**config.mk**
```make
export PLATFORM = ihp-sg13g2
export DESIGN_NAME = mips_mem_arbiter
export DESIGN_NICKNAME = d
export VERILOG_FILES = /design/src/rtl/mips_mem_arbiter.sv
export SDC_FILE = /design/constraint.sdc
export NUM_CORES = 1
export LEC_CHECK = 0
export BUFFER_PORTS_ARGS = -buffer_cell sg13g2_buf_2
export CORE_AREA = 18 18 148 151
export DETAILED_ROUTE_END_ITERATION = 6
export DIE_AREA = 0 0 166 169
export HOLD_SLACK_MARGIN = 0.08
export PLACE_DENSITY = 0.86
export SYNTH_ARGS = -nofsm -noshare
export SYNTH_HDL_FRONTEND = slang
export SYNTH_SLANG_ARGS = --single-unit
```
**constraint.sdc**
```tcl
create_clock -name clock -period 7.15 [get_ports clock]
set_input_delay 0 -clock clock [delete_from_list [all_inputs] [get_ports clock]]
set_output_delay 0 -clock clock [all_outputs]
set_load 0.02 [all_outputs]
```
**src/rtl/mips_mem_arbiter.sv**
```systemverilog
// Shares one sync-read memory between fetch and load/store; grant is combinational, read data returns 1 cycle later.
// Loser is backpressured by withholding gnt; data wins ties, fetch bounded by STARVE_LIMIT (ARB_ROUND_ROBIN_EN: alternate).
module mips_mem_arbiter #(
  parameter int ADDR_W       = 32,
  parameter int DATA_W       = 32,
  parameter int MEM_AW       = 10,
  parameter int STARVE_LIMIT = 4
) (
  input  logic              clock,
  input  logic              reset,
  input  logic              if_req,
  input  logic [ADDR_W-1:0] if_addr,
  output logic              if_gnt,
  output logic              if_rvalid,
  output logic [DATA_W-1:0] if_rdata,
  input  logic              dm_req,
  input  logic              dm_we,
  input  logic [ADDR_W-1:0] dm_addr,
  input  logic [DATA_W-1:0] dm_wdata,
  output logic              dm_gnt,
  output logic              dm_rvalid,
  output logic [DATA_W-1:0] dm_rdata,
  output logic              mem_en,
  output logic              mem_we,
  output logic [MEM_AW-1:0] mem_addr,
  output logic [DATA_W-1:0] mem_wdata,
  input  logic [DATA_W-1:0] mem_rdata,
  output logic              conflict
);

  typedef enum logic [1:0] {OWN_NONE, OWN_IF, OWN_DM} owner_t;

  owner_t            rd_owner;
  logic [MEM_AW-1:0] addr_q;
  logic [DATA_W-1:0] wdata_q;
  logic [DATA_W-1:0] if_rdata_q;
  logic [DATA_W-1:0] dm_rdata_q;
  logic              pick_if;
  logic              unused_addr_bits;

  // Byte offset and bits above the memory window are dropped on purpose.
  assign unused_addr_bits = ^{if_addr, dm_addr};

`ifdef ARB_ROUND_ROBIN_EN
  logic last_dm;

  assign pick_if = last_dm;

  always_ff @(posedge clock or posedge reset) begin
    if (reset)       last_dm <= 1'b0;
    else if (if_gnt) last_dm <= 1'b0;
    else if (dm_gnt) last_dm <= 1'b1;
  end
`else
  logic [3:0] starve_cnt;

  assign pick_if = (starve_cnt == 4'(STARVE_LIMIT));

  always_ff @(posedge clock or posedge reset) begin
    if (reset) begin
      starve_cnt <= '0;
    end else if (if_req && !if_gnt) begin
      if (starve_cnt != 4'(STARVE_LIMIT)) starve_cnt <= starve_cnt + 4'd1;
    end else begin
      starve_cnt <= '0;
    end
  end
`endif

  always_comb begin
    if_gnt = 1'b0;
    dm_gnt = 1'b0;
    if (!reset) begin
      if (if_req && dm_req) begin
        if_gnt = pick_if;
        dm_gnt = !pick_if;
      end else begin
        if_gnt = if_req;
        dm_gnt = dm_req;
      end
    end
  end

  // With no grant the address/data lines park on their last driven value.
  assign mem_en    = if_gnt | dm_gnt;
  assign mem_we    = dm_gnt & dm_we;
  assign mem_addr  = if_gnt ? if_addr[MEM_AW+1:2] :
                     dm_gnt ? dm_addr[MEM_AW+1:2] : addr_q;
  assign mem_wdata = dm_gnt ? dm_wdata : wdata_q;

  always_ff @(posedge clock or posedge reset) begin
    if (reset) begin
      addr_q     <= '0;
      wdata_q    <= '0;
      rd_owner   <= OWN_NONE;
      conflict   <= 1'b0;
      if_rdata_q <= '0;
      dm_rdata_q <= '0;
    end else begin
      addr_q   <= mem_addr;
      wdata_q  <= mem_wdata;
      conflict <= if_req & dm_req;
      if (if_gnt)                rd_owner <= OWN_IF;
      else if (dm_gnt && !dm_we) rd_owner <= OWN_DM;
      else                       rd_owner <= OWN_NONE;
      if (rd_owner == OWN_IF) if_rdata_q <= mem_rdata;
      if (rd_owner == OWN_DM) dm_rdata_q <= mem_rdata;
    end
  end

  assign if_rvalid = (rd_owner == OWN_IF);
  assign dm_rvalid = (rd_owner == OWN_DM);
  assign if_rdata  = if_rvalid ? mem_rdata : if_rdata_q;
  assign dm_rdata  = dm_rvalid ? mem_rdata : dm_rdata_q;

endmodule

```
After elaboration in Yosys (flattened, before gate mapping)
Cells that the tools add are included.
{"block": "totals", "output_inout_bits": 113, "wordCells": 35, "input_bits": 133, "ff_bits": 113}
{"block": "classes", "n_mux": 13, "reduce_logical": 6, "addsub": 1, "n_bitwise": 3, "n_eq_ne": 5}
{"cell": "two-way mux 32 bit", "count": 3}
{"cell": "two-way mux 10 bit", "count": 2}
{"cell": "two-way mux 4 bit", "count": 2}
{"cell": "adder 4 x 1 -> 4 bit (second input constant)", "count": 1}
{"cell": "== test 4 x 3 -> 1 bit (second input constant)", "count": 1}
{"cell": "two-way mux 1 bit", "count": 4}
{"cell": "two-way mux 2 bit", "count": 2}
{"cell": "!= test 4 x 3 -> 1 bit (second input constant)", "count": 1}
{"cell": "logical AND 1 bit", "count": 3}
{"cell": "logical NOT 1 bit", "count": 3}
{"cell": "bitwise AND 1 bit", "count": 2}
{"cell": "== test 2 x 1 -> 1 bit (second input constant)", "count": 1}
{"cell": "== test 2 bit (second input constant)", "count": 1}
{"cell": "!= test 2 x 1 -> 1 bit (second input constant)", "count": 1}
{"cell": "OR 1 bit", "count": 1}

Longest topological paths before layout
Gate-level depths: netlist of the first run.
{"block": "depth", "ltp_word": 7, "mapped_depth": 6, "ltp_nobuf": 4}

Least setup slack after synthesis of the first run
OpenSTA, ideal clock, no wires.
{"block": "synth_path", "kind": "reg-to-reg", "startpoint": "register starve_cnt[1]", "endpoint": "register addr_q[0]", "t_required_ns": 6.933, "path_slack_ns": 6.037, "period_less_slack_ns": 1.113, "path_buffers": 1, "arrival_time_ns": 0.895, "setup_time_ns": 0.217, "stages_incl_launch_ff": 6, "path_cell_list": "dfrbpq_1 nor2_1 a21oi_1 nor3_1 buf_2 a221oi_1"}
{"block": "synth_between", "word_cells_on_any_way": 8, "classes_between": "eq/ne: 1; mux: 6; reduce/logical: 1"}
{"element": "from (decl)", "line_no": "55", "source": "logic [3:0] starve_cnt;"}
{"element": "from (signal assigned)", "line_no": "63", "source": "if (starve_cnt != 4'(STARVE_LIMIT)) starve_cnt <= starve_cnt + 4'd1;"}
{"element": "== test 4 x 3 -> 1 bit", "line_no": "57", "source": "assign pick_if = (starve_cnt == 4'(STARVE_LIMIT));"}
{"element": "two-way mux 1 bit", "line_no": "74", "source": "if (if_req && dm_req) begin"}
{"element": "two-way mux 1 bit", "line_no": "73", "source": "if (!reset) begin"}
{"element": "named net if_gnt", "line_no": "13", "source": "output logic if_gnt,"}
{"element": "two-way mux 10 bit", "line_no": "87", "source": "assign mem_addr = if_gnt ? if_addr[MEM_AW+1:2] :"}
{"element": "named net mem_addr[0]", "line_no": "25", "source": "output logic [MEM_AW-1:0] mem_addr,"}
{"element": "to (signal assigned)", "line_no": "100", "source": "addr_q <= mem_addr;"}
{"element": "to (decl)", "line_no": "34", "source": "logic [MEM_AW-1:0] addr_q;"}
The timed path passes the listed nets, and every way through them passes these cells.
A chain may end at the register's enable or synchronous reset.

Final worst setup path of the first run
{"block": "layout_path", "startpoint": "register starve_cnt[2]", "endpoint": "output mem_wdata[27]"}
{"block": "layout_between", "elab_chain_cells": 5}
{"element": "== test 4 x 3 -> 1 bit", "line_no": "57"}
{"element": "logical NOT 1 bit", "line_no": "76", "source": "dm_gnt = !pick_if;"}
{"element": "two-way mux 1 bit", "line_no": "74"}
{"element": "two-way mux 1 bit", "line_no": "73"}
{"element": "two-way mux 32 bit", "line_no": "89", "source": "assign mem_wdata = dm_gnt ? dm_wdata : wdata_q;"}
{"element": "to (decl)", "line_no": "26", "source": "output logic [DATA_W-1:0] mem_wdata,"}
No other way between the ends.

==> metrics.txt, run 1 <==
FMAX=498 MHz; max-fanout violation count=1; synthesized cell area=around 0.0084 mm²; Tap Cells=0; failing checks=max-fanout violations; fin nets=825; number of CTS-inserted buffers=49; most frequent CP cell=buf_1; Tmin final=between 2000 and 2500 ps; Synth Net Count=462; Detailed Route Iter0 Violations=between 150 and 200; Worst R2R End=addr_q[3]; Clock Latency Late Sink=around 410 ps; Leak=383 nW; Area growth syn-to-layout=50.3%; Final Skew=8.58 ps; DRC=0; Sink Count=113; vias post-DR=4030; setup TNS=0 ps; All-Layer GR Usage=0.107; CTS tree=done; cells on worst reg2reg path=6; Ys Warns=1; Mapped Cells=329; Pre-antenna DRT Iters=4; hold crit path type=input pin to flip-flop; design area=0.0127 mm²; crit path cell chain=nor2b_2 -> nor2b_2 -> a21oi_2 -> buf_1 -> buf_1 -> buf_1 -> mux2_1 -> buf_2; clock slew at reported path FFs=40 ps; arrival time at the worst endpoint=2010 ps; Die Y=about 170 µm; part of the Yosys area used for sequential elements=0.656; Critical Path End=mem_wdata[27]; placed cell areas=~0.010 mm²; Initial Utilization=0.507; row count=34; unrepaired setup endpoints after global routing=false; Die Wd=about 170 µm; hpwl dp=14.5 mm; clk buf depth=3; R2R Setup Slk=approximately 5400 ps; WP data required=a little over 7000 ps; status=finished, violations left; Avg Inst Size Synth=25.7 µm²; first-pass GRT wire length=33.4 mm; RePlAce Congestion=0.604; Via-to-Cell Ratio=5.72; critical path capture point type=output port; Slew Viols, Final=0; worst stage delay on the critical path=roughly 240 ps; CP startpoint=starve_cnt[2]; share of cells above drive strength 1=0.367; vias in the first global route=4274; H-tree depth=5; Wirelength per Cell=31.7 µm; Final Cycle Share=0.281; Routed Antenna Nets=0; io pins=246; Slew headroom=0.835; max_cap viols=0; Fill cells=595; worst-margin pin slew=413 ps; cell area power density=between 100 and 150 mW/mm²; antenna violations before repair=0; I/O Buffers=201; Die ar.=0.0281 mm²; Congestion Overflow GR=0; Reg2Reg Launch Point=starve_cnt[0]; crit start category=flip-flop; setup violators final=0; Inserted Diodes=0; crit path max-delay cell type=buf_1; WS Path Type=flip-flop to output port; critical path peak fanout=7; Peak supply drop=2.08 mV; core footprint=0.0167 mm²; largest net degree at the start of global routing=17; Final Hold Viols=0; CTS root buf=buf_4; FF+latch count, synth=approximately 110; final WL=about 22 mm; library cells used by synthesis=23
[flip-flops by register name (all words and copies together) (netlist names)]
register	count
rd_owner	2
addr_q	10
starve_cnt	4
dm_rdata_q	32
if_rdata_q	32
conflict	1
wdata_q	32
[per-stage QoR]
stage | setup WS [ps] | total power, W | util | hold WS [ps] | std cells
floorplan | 4750 | 0.00118 | - | 52.8 | 329
global placement | 5650 | 0.00130 | 0.615 | 127 | 549
detailed placement | 5620 | 0.00131 | 0.615 | 128 | 549
CTS | 5170 | 0.00188 | 0.762 | 126 | 705
global route | 5010 | 0.00195 | 0.762 | 125 | 705
finish | 5140 | 0.00189 | 0.762 | 158 | 705
[layout by cell type (no fill, tap or decap), drive strengths merged]
cell type / instances
xor2: 2
buf: 287
nor2: 8
and2: 1
a221oi: 10
nor2b: 3
mux2: 96
a21oi: 3
dfrbpq: 113
nand2: 1
dlygate4sd3: 92
nand2b: 13
xnor2: 1
inv: 50
o21ai: 12
nand3: 1
nor3: 12
[cell type report]
class | count | area, µm² | area share
multi-input combinational | 163 | 2430 | 0.192
clock buffer | 49 | 856 | 0.0675
clock inverter | 15 | 81.6 | 0.00643
timing repair buffer | 330 | 3590 | 0.283
inverter | 35 | 191 | 0.0150
sequential | 113 | 5540 | 0.436
[worst max-delay path, delay by kind of cell (launching register included)]
kind	cells	cell delay [ps]
AO/OA/AOI/OAI	1	170
buffers and inverters	4	800
flip-flops	1	200
multiplexers	1	230
AND/OR/NAND/NOR	2	200
[cells in the mapped netlist]
| library cell | number | area share |
|---|---|---|
| nor2_1 | 8 | 0.0069 |
| nand2b_1 | 13 | 0.014 |
| nor2b_2 | 2 | 0.0030 |
| inv_1 | 35 | 0.023 |
| buf_4 | 1 | 0.0017 |
| xor2_1 | 2 | 0.0034 |
| xnor2_1 | 1 | 0.0017 |
| and2_1 | 1 | 0.0011 |
| a221oi_1 | 10 | 0.017 |
| nand2_1 | 1 | 0.00086 |
| mux2_2 | 5 | 0.012 |
| mux2_1 | 91 | 0.20 |
| buf_16 | 3 | 0.016 |
| dfrbpq_1 | 113 | 0.66 |
| buf_8 | 1 | 0.0028 |
| nand3_1 | 1 | 0.0011 |
| a21oi_1 | 1 | 0.0011 |
| nor2b_1 | 1 | 0.0011 |
| nor3_1 | 12 | 0.013 |
| buf_2 | 8 | 0.0086 |
| a21oi_2 | 2 | 0.0034 |
| o21ai_1 | 12 | 0.013 |
| buf_1 | 5 | 0.0043 |
[power breakdown]
part	internal [W]	switching [W]
sequential	0.000984	0.0000223
combinational	0.000166	0.000179
clock	0.000337	0.000196
[worst min path at each step]
stage	startpoint	end	slack (ps)	cells past startpoint
floorplan	dm_we	rd_owner[1]	50	1
global placement	dm_we	rd_owner[1]	130	2
detailed placement	dm_we	rd_owner[1]	130	2
CTS	dm_wdata[9]	wdata_q[9]	130	3
global route	dm_wdata[1]	wdata_q[1]	130	3
finish	dm_wdata[1]	wdata_q[1]	160	3
[what timing repair did]
action,4_1_cts,5_1_grt
gates resized for setup,0,0
hold buffers,92,0
endpoints found under the setup margin,0,0
endpoints found under the hold margin,115,0
setup buffers,0,0
[kinds of logic after synthesis]
logic type / Yosys count / synth area share
flip-flops: 113 / 0.656
XOR/XNOR: 3 / 0.00516
multiplexers: 96 / 0.207
AO/OA/AOI/OAI: 25 / 0.0346
buffers and inverters: 53 / 0.0561
AND/OR/NAND/NOR: 39 / 0.0408
[per-layer routing]
metal | vias up | routed length (µm) | global-route usage
Metal5 | - | 0 | 0
Metal1 | 1968 | - | -
Metal4 | 0 | 645 | 0.00214
Metal3 | 120 | 9540 | 0.159
Metal2 | 1942 | 12200 | 0.282
(Power assumes the default switching activity.)
==> run 2: changes to the inputs <==
--- a/config.mk
+++ b/config.mk
@@ -6,11 +6,11 @@
 export NUM_CORES = 1
 export LEC_CHECK = 0
 export BUFFER_PORTS_ARGS = -buffer_cell sg13g2_buf_2
-export CORE_AREA = 18 18 148 151
+export CORE_AREA = 18 18 154 157
 export DETAILED_ROUTE_END_ITERATION = 6
-export DIE_AREA = 0 0 166 169
+export DIE_AREA = 0 0 172 175
 export HOLD_SLACK_MARGIN = 0.08
-export PLACE_DENSITY = 0.86
+export PLACE_DENSITY = 0.8
 export SYNTH_ARGS = -nofsm -noshare
 export SYNTH_HDL_FRONTEND = slang
 export SYNTH_SLANG_ARGS = --single-unit
==> constraint.sdc (replaced) <==
create_clock -name clock -period 2.1 [get_ports clock]
set_input_delay 0 -clock clock [delete_from_list [all_inputs] [get_ports clock]]
set_output_delay 0 -clock clock [all_outputs]
set_load 0.02 [all_outputs]
==> run 2 against run 1 <==
  * The flow still finishes with violations (max-fanout violations)
  * Final cell count increased by 0.43%
  * Routed wire length decreased by 0.41%
  * Worst hold slack got worse by 10 ps
  * Sequential share of layout area decreased by 0.15 points
  * Die area increased by 7.3%
  * Critical path type unchanged
  * Critical endpoint is now mem_addr[8]
==> metrics.txt, run 2 (synthesized netlist as in run 1, its figures left out) <==
cells on worst reg2reg path=6 (unchanged); Final Hold Viols=0 (unchanged); row count=36 (+5.9%); Reg power frac=0.533 (about the same); worst-margin pin slew=344 ps (-69.5 ps); top flop regs=dm_rdata_q (32), if_rdata_q (32), wdata_q (32); H-tree depth=5 (unchanged); Switching Share=0.211 (-0.000245); Die Y=175 µm (+3.6%); Combinational Power Share=0.182 (about the same); largest net degree at the start of global routing=17 (unchanged); Reg area=0.00554 mm² (unchanged); Hold Path Cell Cnt=3 (unchanged); io pins=246 (unchanged); antenna violations before repair=0 (unchanged); critical path capture point type=output port; cell area power density=504 mW/mm² (+240%); I/O Buffers=201 (unchanged); Slew Viols, Final=0 (unchanged); clk buf depth=3 (unchanged); Clock Latency Late Sink=430 ps (+20 ps); setup TNS=0 ps (unchanged); Multi-input gate area=0.00243 mm² (unchanged); vias in the first global route=4383 (+2.6%); Leak=486 nW (+27%); CP top delay family=simple AND/OR/NAND/NOR gates; Fill cells=769 (+29%); first-pass GRT wire length=33.4 mm (-0.11%); arrival time at the worst endpoint=1740 ps (-270 ps); Tap Cells=0 (unchanged); Power Total=0.00642 W (+240%); Area growth syn-to-layout=50.9%; share of cells above drive strength 1=0.371 (+0.00409); fin nets=828 (+0.36%); post-route non-filler standard cell count=708 (+0.43%); max-fanout violation count=1 (unchanged); Sink Count=113 (unchanged); Die ar.=0.0301 mm² (+7.3%); number of CTS-inserted buffers=49 (unchanged); crit start category=flip-flop; hpwl dp=14.6 mm (+1.1%); Final Cycle Share=0.829; Detailed Route Iter0 Violations=260 (+33%); Congestion Overflow GR=0 (unchanged); max_cap viols=0 (unchanged); CTS tree=done; crit path cell chain=nor2_1 -> a21oi_1 -> nor3_1 -> buf_1 -> a221oi_1 -> buf_2; Peak supply drop=3.27 mV (+57%); Routed Antenna Nets=0 (unchanged); clock slew at reported path FFs=40 ps (about the same); CTS root buf=buf_4; WP data required=2100 ps (-5050 ps); PostCTS Resize Cnt=0 (unchanged); clock power share=0.285 (+0.002); WS Path Type=flip-flop to output port; RePlAce Congestion=0.612 (+1.5%); worst stage delay on the critical path=300 ps (+60 ps); Final Skew=14.2 ps (+5.58 ps); Slew headroom=0.863 (+0.0277); All-Layer GR Usage=0.101 (-0.00617); CP Buf/Inv Count=2 (-2); worst hold slack=148 ps (-10.1 ps); Internal=0.00507 W (+240%); setup violators final=0 (unchanged); FMAX=574 MHz; commonest cells after routing, fill and taps aside=buf_2 (203), dfrbpq_1 (113), dlygate4sd3_1 (93); Wirelength per Cell=31.4 µm (-0.83%); Pre-antenna DRT Iters=7 (+3); Tmin final=1740 ps; Via-to-Cell Ratio=5.54 (-3.0%); sw power=0.00135 W (+240%); core footprint=0.0184 mm² (+11%); cell count along the critical path=6 (-2); DRC=0 (unchanged); Core Util, Final=0.691 (-0.0706); vias post-DR=3925 (-2.6%); Initial Utilization=0.458 (-0.0485); hold crit path type=input pin to flip-flop; Setup Buffers After CTS=0 (unchanged); failing checks=max-fanout violations; crit path max-delay cell type=nor3_1; placed cells=551 (+0.36%); status=finished, violations left; cts hold-fix bufs=93 (+1.1%); most common cell after layout, fill and taps aside=buf_2; Die Wd=172 µm (+3.6%); final WL=22.2 mm (-0.41%); Inserted Diodes=0 (unchanged); critical path peak fanout=8 (+1); unrepaired setup endpoints after global routing=false
[run 2: changes by cell type in the layout (fill, tap and decap cells not counted)]
cell           previous run  this run
buf_1                    37        36
buf_4                    33        34
inv_2                     0         1
dlygate4sd3_1            92        93
buf_2                   201       203
inv_1                    50        49
[run 2: power by group through the flow]
stage | combinational, W | clock, W | sequential, W
3_5_place_dp | 0.00102 | 0 | 0.00345
3_3_place_gp | 0.00100 | 0 | 0.00344
6_report | 0.00117 | 0.00183 | 0.00342
2_1_floorplan | 0.000591 | 0 | 0.00342
5_1_grt | 0.00125 | 0.00198 | 0.00344
4_1_cts | 0.00116 | 0.00185 | 0.00342
[run 2: worst paths after layout]
path | start | to | slack, ps
max in group asynchronous | reset | dm_rdata_q[16] | 1010
hold reg to reg | if_rdata_q[24] | if_rdata_q[24] | 320
hold / removal | dm_wdata[7] | wdata_q[7] | 150
min in group asynchronous | reset | wdata_q[3] | 450
setup / recovery | starve_cnt[0] | mem_addr[8] | 360
setup reg to reg | starve_cnt[0] | addr_q[8] | 370
[run 2: worst min-delay path, delay by kind of cell]
kind	cells	cell delay, ps
buf+inv	2	410
mux	1	100
[run 2: through the flow]
stage,setup slack (ps),instance area (µm²)
2_1_floorplan,631,8440
3_5_place_dp,796,10300
5_1_grt,200,12700
6_report,359,12700
3_3_place_gp,815,10300
4_1_cts,353,12700
[run 2: final cells by class]
cell class              count  area share
flip-flops and latches    113       0.435
repair buffers            333       0.286
multi-input cells         163       0.191
clock buffers              49      0.0673
inverters                  35      0.0151
clock inverters            15     0.00641
[run 2: metal layers]
layer / vias to the layer above / wire, µm / share of wire / track usage
Metal5: - / 0 / 0 / 0
Metal4: 0 / 713 / 0.032 / 0.00619
Metal3: 99 / 9740 / 0.44 / 0.157
Metal2: 1862 / 11800 / 0.53 / 0.248
Metal1: 1964 / - / - / -
==> run 3: changes to the inputs <==
==> constraint.sdc (replaced) <==
create_clock -name clock -period 1.82 [get_ports clock]
set_input_delay 0 -clock clock [delete_from_list [all_inputs] [get_ports clock]]
set_output_delay 0 -clock clock [all_outputs]
set_load 0.02 [all_outputs]
==> run 3 against run 2 <==
  * The run still ends with max-fanout violations unresolved
  * First-iteration DRC count is 30% lower
  * Critical path depth increased by 1
  * Flip-flop and latch count did not move
  * Worst setup slack got worse by 260 ps
  * Register-to-register slack worse by 150 ps
  * Largest cell class unchanged
  * Largest power group unchanged
==> metrics.txt, run 3 (synthesized netlist as in run 1, its figures left out) <==
antenna violations before repair=0 (unchanged); I/O Buffers=201 (unchanged); Tmin final=1720 ps; core footprint=0.0184 mm² (unchanged); Wirelength per Cell=31.5 µm (+0.23%); H-tree depth=5 (unchanged); Detailed Route Iter0 Violations=183 (-30%); FMAX=581 MHz; Congestion Overflow GR=0 (unchanged); first-pass GRT wire length=33.3 mm (-0.26%); status=finished, violations left; Area growth syn-to-layout=52.0%; number of CTS-inserted buffers=49 (unchanged); most common cell after layout, fill and taps aside=buf_2; Clock Latency Late Sink=420 ps (about the same); clk buf depth=3 (unchanged); All-Layer GR Usage=0.100 (-0.000494); design area=0.0128 mm² (+0.73%); post-route non-filler standard cell count=714 (+0.85%); CTS tree=done; Final Cycle Share=0.946; Die Y=175 µm (unchanged); DRT Metal2 WL=12.0 mm (+1.8%); Final Hold Viols=0 (unchanged); setup TNS=0 ps (unchanged); RePlAce Congestion=0.617 (+0.80%); failing checks=max-fanout violations; Pre-antenna DRT Iters=4 (-3); worst hold slack=157 ps (+9.26 ps); vias post-DR=3918 (-0.18%); clock slew at reported path FFs=30 ps (about the same); Via-to-Cell Ratio=5.49 (-1.0%); Reg area=0.00554 mm² (unchanged); Die ar.=0.0301 mm² (unchanged); Slew headroom=0.903 (+0.0398); Metal3 wire length=9.70 mm (-0.49%); fin nets=834 (+0.72%); Fill cells=742 (-3.5%); CTS root buf=buf_4; max_cap viols=0 (unchanged); Tap Cells=0 (unchanged); unrepaired setup endpoints after global routing=true; largest net degree at the start of global routing=17 (unchanged); arrival time at the worst endpoint=1720 ps (-20 ps); io pins=246 (unchanged); final WL=22.5 mm (+1.1%); Final Skew=4.25 ps (-9.91 ps); top flop regs=dm_rdata_q (32), if_rdata_q (32), wdata_q (32); critical path capture point type=output port; setup violators final=0 (unchanged); hold crit path type=input pin to flip-flop; Routed Antenna Nets=0 (unchanged); placed cell areas=0.0103 mm² (+0.67%); max-fanout violation count=1 (unchanged); hpwl dp=15.0 mm (+2.7%); Multi-input gate area=0.00244 mm² (+0.30%); Die Wd=172 µm (unchanged); share of cells above drive strength 1=0.371 (about the same); crit start category=flip-flop; Slew Viols, Final=0 (unchanged); WS Path Type=flip-flop to output port; placed cells=556 (+0.91%); Leak=485 nW (-0.20%); DRC=0 (unchanged); Peak supply drop=6.51 mV (+99%); Initial Utilization=0.458 (unchanged); vias in the first global route=4340 (-0.98%); cell area power density=579 mW/mm² (+15%); row count=36 (unchanged); worst-margin pin slew=244 ps (-99.9 ps); critical path peak fanout=8 (unchanged); wire length on Metal4=779 µm (+9.3%); Sink Count=113 (unchanged); Inserted Diodes=0 (unchanged); commonest cells after routing, fill and taps aside=buf_2 (204), dfrbpq_1 (113), dlygate4sd3_1 (94); WP data required=1820 ps (-280 ps)
==> run 3: per-stage QoR <==
stage	setup WS, ps	util	power, W
final	98.7	0.696	0.00742
after floorplan	351	-	0.00463
after global placement	566	0.562	0.00513
after detailed placement	519	0.562	0.00516
after CTS	86.5	0.696	0.00743
after global routing	-27.2	0.696	0.00771
==> run 3: final timing paths <==
check | startpoint | endpoint | slack, ps | depth (start not counted)
min | dm_wdata[25] | wdata_q[25] | 160 | 3
max reg2reg | starve_cnt[1] | addr_q[6] | 220 | 6
max in group asynchronous | reset | wdata_q[20] | 890 | 6
min reg2reg | if_rdata_q[8] | if_rdata_q[8] | 320 | 1
min in group asynchronous | reset | dm_rdata_q[28] | 610 | 5
max | starve_cnt[2] | mem_wdata[8] | 100 | 7
==> run 3: final cells by class <==
cell class                      count  share of cell area
Clock inverter                     15             0.00637
Timing Repair Buffer              339               0.290
Clock buffer                       49              0.0668
Multi-Input combinational cell    163               0.190
Inverter                           35              0.0150
Sequential cell                   113               0.432
==> run 3: power breakdown <==
part           internal (W)  switching (W)
clock               0.00133       0.000780
combinational      0.000663       0.000702
sequential          0.00387      0.0000848
total               0.00586        0.00157
==> run 3: critical path, cell delays in order, from the launching register on <==
cell and delay (ps):
dfrbpq_1 200, nor2b_2 100, nor2b_2 100, a21oi_2 130, buf_2 190, buf_1 240
mux2_1 230, buf_2 120
==> run 3: what timing repair did <==
action,4_1_cts,5_1_grt
endpoints found under the setup margin,0,27
gates resized for setup,0,1
setup buffers,0,0
hold endpoints to repair,113,0
hold buffers,94,0
==> run 3: layer usage <==
layer,track usage,share of wire
Metal2,0.253,0.53
Metal3,0.152,0.43
Metal4,0.00560,0.035
Metal5,0,0.00036
